File: src/rtl/array_rd_pkg.sv
// Shared types and sizing helpers for the array row reader.
// Package defaults set the nominal geometry; the top may override per instance.
package array_rd_pkg;

  localparam int NROWS_DEF = 2;
  localparam int NCOLS_DEF = 2;
  localparam int NBITS_DEF = 16;

  typedef enum logic [0:0] {
    IDLE   = 1'b0,
    STREAM = 1'b1
  } state_e;

  typedef logic signed [NBITS_DEF-1:0] elem_t;
  typedef elem_t [NCOLS_DEF-1:0]       row_t;

  // Index width never drops below one bit, so a single-row array still has a ROW_IDX.
  function automatic int idx_w(input int n);
    return (n > 1) ? $clog2(n) : 1;
  endfunction

  localparam int IDX_W_DEF = idx_w(NROWS_DEF);

endpackage

File: src/rtl/array_row_mux.sv
// Combinational row selector: picks row sel out of a packed NROWS x NCOLS array.
module array_row_mux
  import array_rd_pkg::*;
#(
  parameter int NROWS = NROWS_DEF,
  parameter int NCOLS = NCOLS_DEF,
  parameter int NBITS = NBITS_DEF,
  parameter int IW    = idx_w(NROWS)
) (
  input  logic [NROWS-1:0][NCOLS-1:0][NBITS-1:0] src,
  input  logic [IW-1:0]                          sel,
  output logic [NCOLS-1:0][NBITS-1:0]            row
);

  assign row = src[sel];

endmodule

File: src/rtl/array_row_reader.sv
// Captures a 2D array on START and streams it out one row per valid/ready handshake.
// state  | meaning
// IDLE   | waiting for START; outputs quiet
// STREAM | ROW_VALID held high, advancing one row per accepted handshake
module array_row_reader
  import array_rd_pkg::*;
#(
  parameter  int NROWS = NROWS_DEF,
  parameter  int NCOLS = NCOLS_DEF,
  parameter  int NBITS = NBITS_DEF,
  localparam int IW    = idx_w(NROWS)
) (
  input  logic                                   CLK,
  input  logic                                   RST,
  input  logic                                   START,
  input  logic                                   REVERSE,
  input  logic [NROWS-1:0][NCOLS-1:0][NBITS-1:0] A,
  output logic [NCOLS-1:0][NBITS-1:0]            ROW,
  output logic [IW-1:0]                          ROW_IDX,
  output logic                                   ROW_VALID,
  input  logic                                   ROW_READY,
  output logic                                   ROW_LAST,
  output logic                                   BUSY,
  output logic                                   DONE
);

  localparam logic [IW-1:0] LAST_FWD = IW'(NROWS - 1);

  state_e                                 state;
  logic                                   rev_q;
  logic [IW-1:0]                          ptr;
  logic [IW-1:0]                          nxt_ptr;
  logic [NROWS-1:0][NCOLS-1:0][NBITS-1:0] buf_q;
  logic [NROWS-1:0][NCOLS-1:0][NBITS-1:0] src;
  logic [NCOLS-1:0][NBITS-1:0]            mux_row;
  logic                                   take;
  logic                                   hs;
  logic                                   at_final;
  logic                                   nxt_last;

  function automatic logic is_final(input logic [IW-1:0] p, input logic rev);
    return rev ? (p == '0) : (p == LAST_FWD);
  endfunction

  always_comb begin
    take     = (state == IDLE) && START;
    hs       = (state == STREAM) && ROW_VALID && ROW_READY;
    at_final = is_final(ptr, rev_q);
    nxt_ptr  = ptr;
    if (take)
      nxt_ptr = REVERSE ? LAST_FWD : '0;
    else if (hs && !at_final)
      nxt_ptr = rev_q ? (ptr - IW'(1)) : (ptr + IW'(1));
    nxt_last = is_final(nxt_ptr, take ? REVERSE : rev_q);
    // The first row comes straight from A because the snapshot lands on the same edge.
    src      = take ? A : buf_q;
  end

  array_row_mux #(
    .NROWS (NROWS),
    .NCOLS (NCOLS),
    .NBITS (NBITS),
    .IW    (IW)
  ) u_mux (
    .src (src),
    .sel (nxt_ptr),
    .row (mux_row)
  );

  always_ff @(posedge CLK) begin
    if (take)
      buf_q <= A;
  end

  always_ff @(posedge CLK or posedge RST) begin
    if (RST) begin
      state     <= IDLE;
      rev_q     <= 1'b0;
      ptr       <= '0;
      ROW       <= '0;
      ROW_VALID <= 1'b0;
      ROW_LAST  <= 1'b0;
      BUSY      <= 1'b0;
      DONE      <= 1'b0;
    end else begin
      DONE <= 1'b0;
      case (state)
        IDLE: begin
          if (take) begin
            rev_q     <= REVERSE;
            ptr       <= nxt_ptr;
            ROW       <= mux_row;
            ROW_VALID <= 1'b1;
            ROW_LAST  <= nxt_last;
            BUSY      <= 1'b1;
            state     <= STREAM;
          end
        end
        STREAM: begin
          if (hs) begin
            if (at_final) begin
              ROW_VALID <= 1'b0;
              ROW_LAST  <= 1'b0;
              BUSY      <= 1'b0;
              DONE      <= 1'b1;
              state     <= IDLE;
            end else begin
              ptr      <= nxt_ptr;
              ROW      <= mux_row;
              ROW_LAST <= nxt_last;
            end
          end
        end
        default: state <= IDLE;
      endcase
    end
  end

  assign ROW_IDX = ptr;

endmodule

File: config.mk
export PLATFORM = ihp-sg13g2
export DESIGN_NAME = array_row_reader
export DESIGN_NICKNAME = d
export VERILOG_FILES = /design/src/rtl/array_rd_pkg.sv /design/src/rtl/array_row_mux.sv /design/src/rtl/array_row_reader.sv
export SDC_FILE = /design/constraint.sdc
export NUM_CORES = 1
export LEC_CHECK = 0
export BUFFER_PORTS_ARGS = -buffer_cell sg13g2_buf_2
export CAP_MARGIN = 20
export CORE_MARGIN = 22
export CORE_UTILIZATION = 42
export DETAILED_ROUTE_END_ITERATION = 8
export PLACE_DENSITY = 0.66
export SLEW_MARGIN = 20
export SYNTH_ARGS = -nofsm -noshare
export SYNTH_HDL_FRONTEND = slang
export SYNTH_SLANG_ARGS = --single-unit
File: constraint.sdc
create_clock -name CLK -period 2.1 [get_ports CLK]
set_input_delay 0.315 -clock CLK [delete_from_list [all_inputs] [get_ports CLK]]
set_output_delay 0.315 -clock CLK [all_outputs]
set_load 0.1 [all_outputs]
======== Word-level counts from Yosys, hierarchy flattened ========
Index checks and enable logic that the tools add are counted.
W data, S select, Z words.
word-level totals
  word-level logic and storage cells ...... 63
  register bits after elaboration ......... 102
  bits of input ports ..................... 69
  output and inout bits ................... 37
cells by class
  add/sub/neg operators ................... 2
  reduce and logical (&&, ||, !) cells .... 8
  bitwise operators ....................... 3
  muxes and demuxes ....................... 33
  eq/ne operators ......................... 4
  magnitude comparators ................... 1
operators with widths
  operator               number
  $mux W32               5
  $mux W64               1
  $pmux W32 S2           1
  $mux W1                22
  $pmux W1 S2            4
  $reduce_and A3 Y1      2
  $logic_and A1 B1 Y1    4
  $ne A2 B1 Y1 const B   2
  $ne A2 B2 Y1 const B   2
  $not A1 Y1             3
  $lt A1 B2 Y1 const B   1
  $reduce_and A2 Y1      1
  $add A1 B1 Y1 const B  1
  $logic_not A1 Y1       1
  $sub A1 B1 Y1 const B  1

======== Depth between registers and ports, before layout ========
Gate-level depths: netlist of run 1.
  depth after elaboration ................. 11
  gate-level depth with buffers ........... 7
  depth with buffers taken out ............ 5

======== Hierarchy ========
A second synthesis of run 1 with hierarchy kept.
second synthesis, totals
  cell total of the unflattened synthesis .. 267
  area total of the unflattened synthesis .. 7860.0 um^2
by module, submodules not included
  module            times used  sequential area each (um^2)  area each (um^2)  cells an instance
  array_row_reader  1           4996.9                       7094.3            231
  array_row_mux     1           0.0                          765.7             36

======== Worst setup path before layout of run 1 ========
Ideal clock, no wire load.
  path kind ............................... reg-to-reg
  from .................................... reg BUSY (netlist name)
  to ...................................... reg ROW[10] in the netlist's numbering
  library setup time ...................... 126 ps
  data arrival time ....................... 1293 ps
  stages on the path, launching flop included .. 8
  clock period less this slack ............ 1419 ps
  path buffers ............................ 2
  slack ................................... 681 ps
  data required time ...................... 1974 ps
  cells stage by stage .................... dfrbpq_1 nand3_1 nand2b_1 nand3_1 buf_4 buf_8 mux2_1 mux2_1
RTL lines
  element               RTL line                 RTL
  end signal, assigned  array_row_reader.sv:92   ROW <= mux_row;
  end signal, assigned  array_row_reader.sv:109  ROW <= mux_row;
  end, declared         array_row_reader.sv:18   output logic [NCOLS-1:0][NBITS-1:0] ROW,

==> results of run 1 <==
==> layer usage <==
layer | part of all wire | vias to the layer above | wire length, um
Metal1 | - | 1377 | -
Metal4 | 0.013 | 0 | 179
Metal2 | 0.52 | 1143 | 7369
Metal5 | 0 | - | 0
Metal3 | 0.47 | 10 | 6630
==> worst max-delay path: cells and delay by family (launching register included) <==
kind | cells | cell delay, ps
buf+inv | 3 | 680
flops | 1 | 240
mux | 3 | 470
simple gates | 1 | 110
==> logic make-up (layout without fill, tap and decap cells) <==
group / count (synthesis) / in the layout / synth area share
buffers and inverters: 19 / 161 / 0.02861
XOR/XNOR: 1 / 1 / 0.001876
multiplexers: 128 / 128 / 0.3002
other: 1 / 64 / 0.0009381
flip-flops: 102 / 102 / 0.6459
AO/OA/AOI/OAI: 5 / 5 / 0.007031
AND/OR/NAND/NOR: 14 / 14 / 0.01548
==> state kept, by name, summed over array words and instances (netlist names) <==
register	count
buf_q	64
ROW	32
BUSY	1
DONE	1
ROW_IDX	1
ROW_LAST	1
rev_q	1
state	1
==> final cells by class <==
type	count	area (um2)
fillers	946	8317
repair buffers	131	1156
tie cells	64	464.5
clock buffers	17	391.9
flip-flops and latches	102	4997
multi-input cells	148	2511
inverters	3	16.33
clock inverters	10	54.43
==> cell usage after synthesis (2+ instances only) <==
| cell | instances |
|---|---|
| buf_1 | 2 |
| nand3_1 | 2 |
| nand2_1 | 4 |
| inv_1 | 3 |
| nor2_1 | 4 |
| buf_2 | 9 |
| buf_8 | 4 |
| a21o_1 | 2 |
| dfrbpq_1 | 102 |
| mux2_1 | 128 |
==> where the power goes <==
| group | internal (W) | switching (W) |
|---|---|---|
| combinational | 0.000917 | 0.00152 |
| clock | 0.000590 | 0.000479 |
| sequential | 0.00386 | 0.000203 |
==> path summary, 6_finish.rpt <==
kind                            startpoint       to  slack [ps]  cells past startpoint
max in group asynchronous              RST   ROW[2]        1290                      4
worst max register to register       state  ROW[22]         500                      7
worst min-delay path                 START     BUSY         170                      3
worst max-delay path                 state  ROW[22]         500                      7
min in group asynchronous              RST  ROW[17]         380                      2
worst min register to register     ROW[19]  ROW[19]         320                      1
==> metrics by stage <==
| step | setup slack, ps | power [W] | hold slack (ps) | util |
|---|---|---|---|---|
| final | 495.5 | 0.007566 | 167.9 | 0.5356 |
| after global routing | 348.3 | 0.007885 | 146.5 | 0.5356 |
| after CTS | 474.7 | 0.007651 | 155.9 | 0.5356 |
| after detailed placement | 284.7 | 0.006567 | 308.7 | 0.5106 |
| after global placement | 355.8 | 0.006519 | 308.9 | 0.5106 |
| after floorplan | 680.8 | 0.006087 | 298.5 | - |
==> impl_results.md, run 1 <==
- Sequential area share after synthesis: 0.6459
- Synth top area share: 0.6459
- Max Cap Viol: 0
- Mapped cell area: 7737 um2
- Crit path kind: reg2reg
- Avg Cell Area, Syn: roughly 29 um2
- Vias in the first global route: about 3,000
- GRT Metal2 Usage: 0.1510
- Most common cell after layout, fill and taps aside: mux2_1
- Maximum clock path buffer count: 2
- Worst path required time: roughly 2300 ps
- Clock skew: roughly 3.3 ps
- Post-detail-place hpwl: roughly 11 mm
- RSZ-0062 raised after global routing: no
- All-Layer GR Usage: 0.06235
- Setup TNS: 0 ps
- Non-Filler Instances: ~480
- Post-route cell area: about 9600 um2
- Crit path launch type: register
- Post-CTS Resized: 0
- Commonest non-fill, non-tap cells in the layout: 128 x mux2_1, 109 x buf_2, 102 x dfrbpq_1
- # IOs: between 100 and 150
- Period minus WS final: around 1600 ps
- CTS tree: done
- Seq cells post-synth: between 100 and 150
- Maximum fanout along the worst path: 8
- Crit. End Element: register
- Vias: about 2,500
- Worst-path cell chain: nor2b_2 -> buf_1 -> buf_1 -> buf_1 -> mux2_1 -> mux2_1 -> mux2_1
- Initial antenna violation count: 0
- Chip Width: around 180 um
- Final Hold Fails: 0
- CTS root buf: buf_4
- Global routing's busiest layer: Metal2
- Placed Cells: roughly 450
- DIE AREA: about 32,000 um2
- Post-DR wirelength/cell: 29.85 um
- Max_slew headroom: 0.8885
- Max-slew violations: 0
- Area delta synth->final: 23.97%
- Synth warnings: 1
- First-pass GRT wire length: approximately 21 mm
- Share of layout cells above drive strength 1: 0.2695
- DR vias/cell: ~5.3
- Chip Height: around 180 um
- Tap cells: 0
- Metal3 Use GR: 0.1019
- Cell Pwr Density: 788.9 nW/um2
- Hold crit path type: in2reg
- Overflow after GRT: 0
- Core area: between 15,000 and 20,000 um2
- Largest net degree at the start of global routing: 17
- CTS clock-pin slew for the worst setup and hold paths: roughly 40 ps
- Yosys cell types: 20
- Violated checks: fanout limit
- Status: complete, but fails checks
- Drt pass-1 iters: 4
- Clock sink total: between 100 and 150
- Metal4 Usage GRT: 0.002286
- Top cells by area, synth: dfrbpq_1 65%, mux2_1 30%, buf_8 1.2%, buf_2 1.1%, nand2_1 0.38%
- Tightest Pin Transition: 279.6 ps
- Starting Density: 0.4320
- # rows: 35
- IO buf count: approximately 110
- Num CTS Buffers: 17
- Detailed Route Iter0 Violations: 83
- Ant. Diodes: 0
- Final setup vio count: 0
- Final period util: 0.7640
- Post-CTS Hold Buffers: 0
- Worst-Skew Late Latency: between 300 and 400 ps
- Slowest stage delay, CP: between 200 and 300 ps
- Ys flop type: dfrbpq_1
- Nets: between 500 and 600
- Largest area contributor in the netlist: dfrbpq_1
- Final wirelength: 14.18 mm
- Routed Antenna Nets: 0
- Worst vdd ir: between 6 and 7 mV
- Critical-path top delay cell: buf_1
- Cells after Synth: 270
- Placer congestion estimate: between 0.5 and 0.6
- Max-fanout violation count: 1
- DRC violations left: 0
- DP Area: a little over 9000 um2
- Htree depth: 4
- Fmax: ~620 MHz
- Crit path DAT: 1830 ps
- Static Leakage: 581.5 nW
- # Post-CTS Setup Buffers: 0
Note: power is estimated with default switching activity, not from simulation.
==> run 2: changes to the inputs <==
--- a/config.mk
+++ b/config.mk
@@ -10,7 +10,7 @@
 export CORE_MARGIN = 22
 export CORE_UTILIZATION = 42
 export DETAILED_ROUTE_END_ITERATION = 8
-export PLACE_DENSITY = 0.66
+export PLACE_DENSITY = 0.69
 export SLEW_MARGIN = 20
 export SYNTH_ARGS = -nofsm -noshare
 export SYNTH_HDL_FRONTEND = slang
==> constraint.sdc (replaced) <==
create_clock -name CLK -period 1.35 [get_ports CLK]
set_input_delay 0.2025 -clock CLK [delete_from_list [all_inputs] [get_ports CLK]]
set_output_delay 0.2025 -clock CLK [all_outputs]
set_load 0.1 [all_outputs]
==> run 2 against run 1 <==
Compared with the run above: the run still ends with fanout limit unresolved; utilization up 1.6 points; fmax grew 28%; total power rose by 58%; register-to-register slack worse by 400 ps; non-clock buffer count grew 10; clock-buffer cell count increased by 5; worst setup slack lost 400 ps; largest cell class unchanged; highest routed layer unchanged.
==> impl_results.md, run 2 (same netlist as run 1, synthesis figures left out) <==
- Starting Density: 0.4320
- Most common cell after layout, fill and taps aside: mux2_1
- WHS Path Cells: 3
- All-Layer GR Usage: 0.05999
- Max-slew violations: 0
- Largest regs: buf_q: 64 flops, ROW: 32 flops
- Crit path launch type: register
- DR vias/cell: 5.159
- Tap cells: 0
- Worst path required time: ~1600 ps
- Final wirelength: around 14 mm
- Post-DR wirelength/cell: 27.96 um
- Area delta synth->final: 27.65%
- CTS clock-pin slew for the worst setup and hold paths: 40 ps
- Num CTS Buffers: 17
- Clock sink total: between 100 and 150
- DIE AREA: between 30,000 and 40,000 um2
- First-pass GRT wire length: about 21 mm
- Placer congestion estimate: 0.5245
- Htree depth: 4
- DRC violations left: 0
- IO buf count: approximately 110
- # IOs: around 110
- Ant. Diodes: 0
- Largest Register: buf_q
- Hold crit path type: in2reg
- Detailed Route Iter0 Violations: 68
- Period minus WS final: 1253 ps
- Chip Height: ~180 um
- Clock skew: about 5.6 ps
- Tightest Pin Transition: roughly 240 ps
- Worst-case reg-to-reg path depth: 8
- Cell Pwr Density: roughly 1200 nW/um2
- Hold EP: BUSY
- # rows: 35
- Crit Reg-Reg Endpoint: ROW[4]
- Max-fanout violation count: 1
- PnR worst setup slack: approximately 97 ps
- Final Hold Fails: 0
- Status: complete, but fails checks
- Worst r2r src: state
- Maximum clock path buffer count: 2
- Worst vdd ir: 8.862 mV
- Core area: between 15,000 and 20,000 um2
- Routed Antenna Nets: 0
- Max_slew headroom: 0.9054
- Place WS: -26.74 ps
- Crit path DAT: 1470 ps
- Max Cap Viol: 0
- CTS root buf: buf_4
- Maximum fanout along the worst path: 6
- Initial antenna violation count: 0
- Nets: between 500 and 600
- Final setup vio count: 0
- Drt pass-1 iters: 4
- Violated checks: fanout limit
- Post-CTS Hold Buffers: 0
- Reg2reg setup slack: 100 ps
- Commonest non-fill, non-tap cells in the layout: 128 x mux2_1, 111 x buf_2, 100 x dfrbpq_1
- Crit path kind: reg2reg
- Share of layout cells above drive strength 1: 0.2939
- Final period util: 0.9283
- Chip Width: roughly 180 um
- Hold Crit Start: START
- Fmax: 798.0 MHz
- Worst-Skew Late Latency: around 340 ps
- Non-Filler Instances: between 400 and 500
- Vias in the first global route: ~3,000
- Crit. End Element: register
- Largest net degree at the start of global routing: 17
- Vias: between 2,000 and 3,000
- Overflow after GRT: 0
- CTS tree: done
- Max FFs per register: 64
- Placed Cells: roughly 460
- Post-detail-place hpwl: approximately 11 mm
- Static Leakage: 567.2 nW
[run 2: changes by cell type in the layout (fill, tap and decap cells not counted), sizes merged]
cell / change
buf: +15
[run 2: report_power, final]
| part | total [W] | internal, W | switching, W |
|---|---|---|---|
| Clock | 0.00172 | 0.000959 | 0.000765 |
| Combinational | 0.00393 | 0.00154 | 0.00239 |
| Sequential | 0.00633 | 0.00601 | 0.000318 |
| Total | 0.0120 | 0.00851 | 0.00347 |
[run 2: worst max path at each step]
stage / to / from / slack [ps] / cells after the start
finish: ROW[4] / state / 100 / 8
global route: ROW[0] / state / -10 / 8
CTS: ROW[23] / state / 40 / 7
detailed placement: ROW[4] / START / -30 / 8
global placement: ROW[0] / START / -8 / 8
floorplan: ROW[0] / ROW_IDX / 120 / 6
[run 2: timing repair]
| item | 4_1_cts | 5_1_grt |
|---|---|---|
| gates resized for setup | 0 | 1 |
| setup buffers | 0 | 3 |
| endpoints found under the setup margin | 0 | 16 |
[run 2: final cells by class]
type / count / area, um2
clock inverters: 10 / 54.43
tie cells: 64 / 464.5
inverters: 3 / 16.33
multi-input cells: 148 / 2511
flip-flops and latches: 102 / 5000
fillers: 952 / 8032
repair buffers: 141 / 1401
clock buffers: 22 / 428.2
[run 2: per-stage QoR]
stage	utilization	instance area [um2]	hold slack, ps	total power, W	TNS, ps
global route	0.5515	9876	29.94	0.01246	-30.00
detailed placement	0.5224	9355	311.1	0.01030	-196.7
floorplan	-	8197	298.5	0.009472	0
global placement	0.5224	9355	308.7	0.01024	-29.01
CTS	0.5493	9838	37.09	0.01205	0
finish	0.5515	9876	54.97	0.01198	0
[run 2: worst max-delay path, cell delays in order, from the launching register on]
cell and delay, ps:
dfrbpq_1 240, nand3_1 140, nand2b_1 110, nand3_1 50
buf_4 100, buf_8 80, buf_2 120, mux2_1 180
mux2_1 110
[run 2: per-layer routing]
layer | wire [um] | up-vias | global-route usage
Metal5 | 0 | - | 0
Metal3 | 6413 | 6 | 0.1019
Metal2 | 7250 | 1121 | 0.1424
Metal4 | 36 | 0 | 0
Metal1 | - | 1401 | -
==> run 3: changes to the inputs <==
--- a/config.mk
+++ b/config.mk
@@ -10,7 +10,7 @@
 export CORE_MARGIN = 22
 export CORE_UTILIZATION = 42
 export DETAILED_ROUTE_END_ITERATION = 8
-export PLACE_DENSITY = 0.69
+export PLACE_DENSITY = 0.66
 export SLEW_MARGIN = 20
 export SYNTH_ARGS = -nofsm -noshare
 export SYNTH_HDL_FRONTEND = slang
==> constraint.sdc (replaced) <==
create_clock -name CLK -period 1.6 [get_ports CLK]
set_input_delay 0.24 -clock CLK [delete_from_list [all_inputs] [get_ports CLK]]
set_output_delay 0.24 -clock CLK [all_outputs]
set_load 0.1 [all_outputs]
==> run 3 against run 2 <==
Compared with the run above: the run still ends with fanout limit unresolved; critical path type unchanged; cell count shrank 2.0%; utilization shrank 1.2 points; non-clock buffer count shrank 5; clock skew shrank 3.2 ps; clock-buffer cell count shrank 5.
==> impl_results.md, run 3 (same netlist as run 1, synthesis figures left out) <==
- Crit path launch type: register
- PnR worst setup slack: 242.4 ps
- Nets: 541
- Max-fanout violation count: 1
- Largest regs: buf_q: 64 flops, ROW: 32 flops
- Maximum clock path buffer count: 2
- # rows: 35
- Clock skew: 2.410 ps
- Max-slew violations: 0
- Ant. Diodes: 0
- Initial antenna violation count: 0
- Period minus WS final: roughly 1400 ps
- Detailed Route Iter0 Violations: 89
- Violated checks: fanout limit
- Hold EP: rev_q
- Chip Height: approximately 180 um
- Area delta synth->final: 24.93%
- CTS root buf: buf_4
- Most common cell after layout, fill and taps aside: mux2_1
- Status: complete, but fails checks
- Final core utilization: 0.5397
- Fmax: between 700 and 800 MHz
- Max_slew headroom: 0.8984
- Largest Register: buf_q
- Reg2reg setup slack: about 240 ps
- Starting Density: 0.4320
- RSZ-0062 raised after global routing: no
- Routed Antenna Nets: 0
- Maximum fanout along the worst path: 6
- Non-Filler Instances: 480
- Max Cap Viol: 0
- Final period util: 0.8485
- GRT Metal2 Usage: 0.1471
- Slowest stage delay, CP: ~240 ps
- Cell Pwr Density: a little over 1000 nW/um2
- Worst r2r src: state
- DRC violations left: 0
- Hold WS: 89.50 ps
- Post-DR wirelength/cell: approximately 29 um
- # IOs: roughly 110
- DR vias/cell: about 5.2
- Drt pass-1 iters: 4
- Vias: 2,490
- Final setup vio count: 0
- Core area: between 15,000 and 20,000 um2
- # Post-CTS Setup Buffers: 0
- Worst-case reg-to-reg path depth: 7
- Metal3 Use GR: 0.1002
- First-pass GRT wire length: between 20 and 25 mm
- Chip Width: between 150 and 200 um
- Placer congestion estimate: about 0.52
- Worst path required time: 1820 ps
- Crit path kind: reg2reg
- Post-CTS Hold Buffers: 0
- All-Layer GR Usage: 0.06052
- Crit Reg-Reg Endpoint: ROW[26]
- Final Hold Fails: 0
- Num CTS Buffers: 17
- IO buf count: ~110
- Hold Crit Start: REVERSE
- Global routing's busiest layer: Metal2
- Worst vdd ir: around 6.5 mV
- Share of layout cells above drive strength 1: 0.2854
- CTS clock-pin slew for the worst setup and hold paths: approximately 40 ps
- Static Leakage: between 500 and 600 nW
- Crit path DAT: between 1500 and 2000 ps
- Worst-Skew Late Latency: approximately 340 ps
- DIE AREA: 32,300 um2
- Setup TNS: 0 ps
- Tap cells: 0
- Hold crit path type: in2reg
- Clock sink total: a little over 100
- Post-detail-place hpwl: 11.06 mm
- Vias in the first global route: 2,989
- Place WS: between 100 and 150 ps
- Tightest Pin Transition: about 250 ps
- Post-CTS Resized: 0
- Placed Cells: 453
- Critical-path top delay cell: dfrbpq_1
- Htree depth: 4
- Max FFs per register: between 60 and 70
- CTS tree: done
- Metal4 Usage GRT: 0
- Worst-path cell chain: nand3_1 -> nand3b_1 -> nand3_1 -> buf_4 -> buf_2 -> mux2_1 -> mux2_1
- Crit. End Element: register
- WHS Path Cells: 3
- Overflow after GRT: 0
- Largest net degree at the start of global routing: 17
- Final wirelength: 13.98 mm
- Commonest non-fill, non-tap cells in the layout: 128 x mux2_1, 114 x buf_2, 102 x dfrbpq_1
[run 3: cell count changes in the layout (fill, tap and decap cells not counted)]
cell and delta:
buf_2 +3, buf_4 +1, buf_8 -9, dfrbpq_1 +2
buf_1 -5, dfrbpq_2 -2
[run 3: critical path: cells and delay by family, from the launching register on]
kind | cells | cell delay, ps
and+or+nand+nor | 3 | 460
muxes | 2 | 260
DFF | 1 | 240
buffers and inverters | 2 | 280
[run 3: metrics by stage]
step	cell area, um2	total power [W]
floorplan	8194	0.007990
global placement	9219	0.008614
detailed placement	9219	0.008666
CTS	9665	0.01009
global route	9665	0.01040
finish	9665	0.009987
[run 3: worst max path at each step]
stage	start	to	slack (ps)	cells after the start
global route	BUSY	ROW[20]	80	7
CTS	BUSY	ROW[26]	200	7
detailed placement	START	ROW[2]	100	7
floorplan	BUSY	ROW[10]	180	7
global placement	START	ROW[2]	140	7
finish	state	ROW[26]	240	7
[run 3: final cells by class]
cell class                      instances  area [um2]
Multi-Input combinational cell        148        2511
Tie cell                               64       464.5
Clock inverter                         10       54.43
Inverter                                3       16.33
Clock buffer                           17       391.9
Fill cell                             965        8243
Timing Repair Buffer                  136        1230
Sequential cell                       102        4997
[run 3: power breakdown]
part           internal (W)  switching (W)
Sequential          0.00507       0.000274
Clock              0.000774       0.000624
Combinational       0.00124        0.00201
Total               0.00708        0.00290
[run 3: layer usage]
layer,share of wire,wire [um]
Metal2,0.53,7467
Metal3,0.46,6467
Metal4,0.0031,44
Metal5,0,0
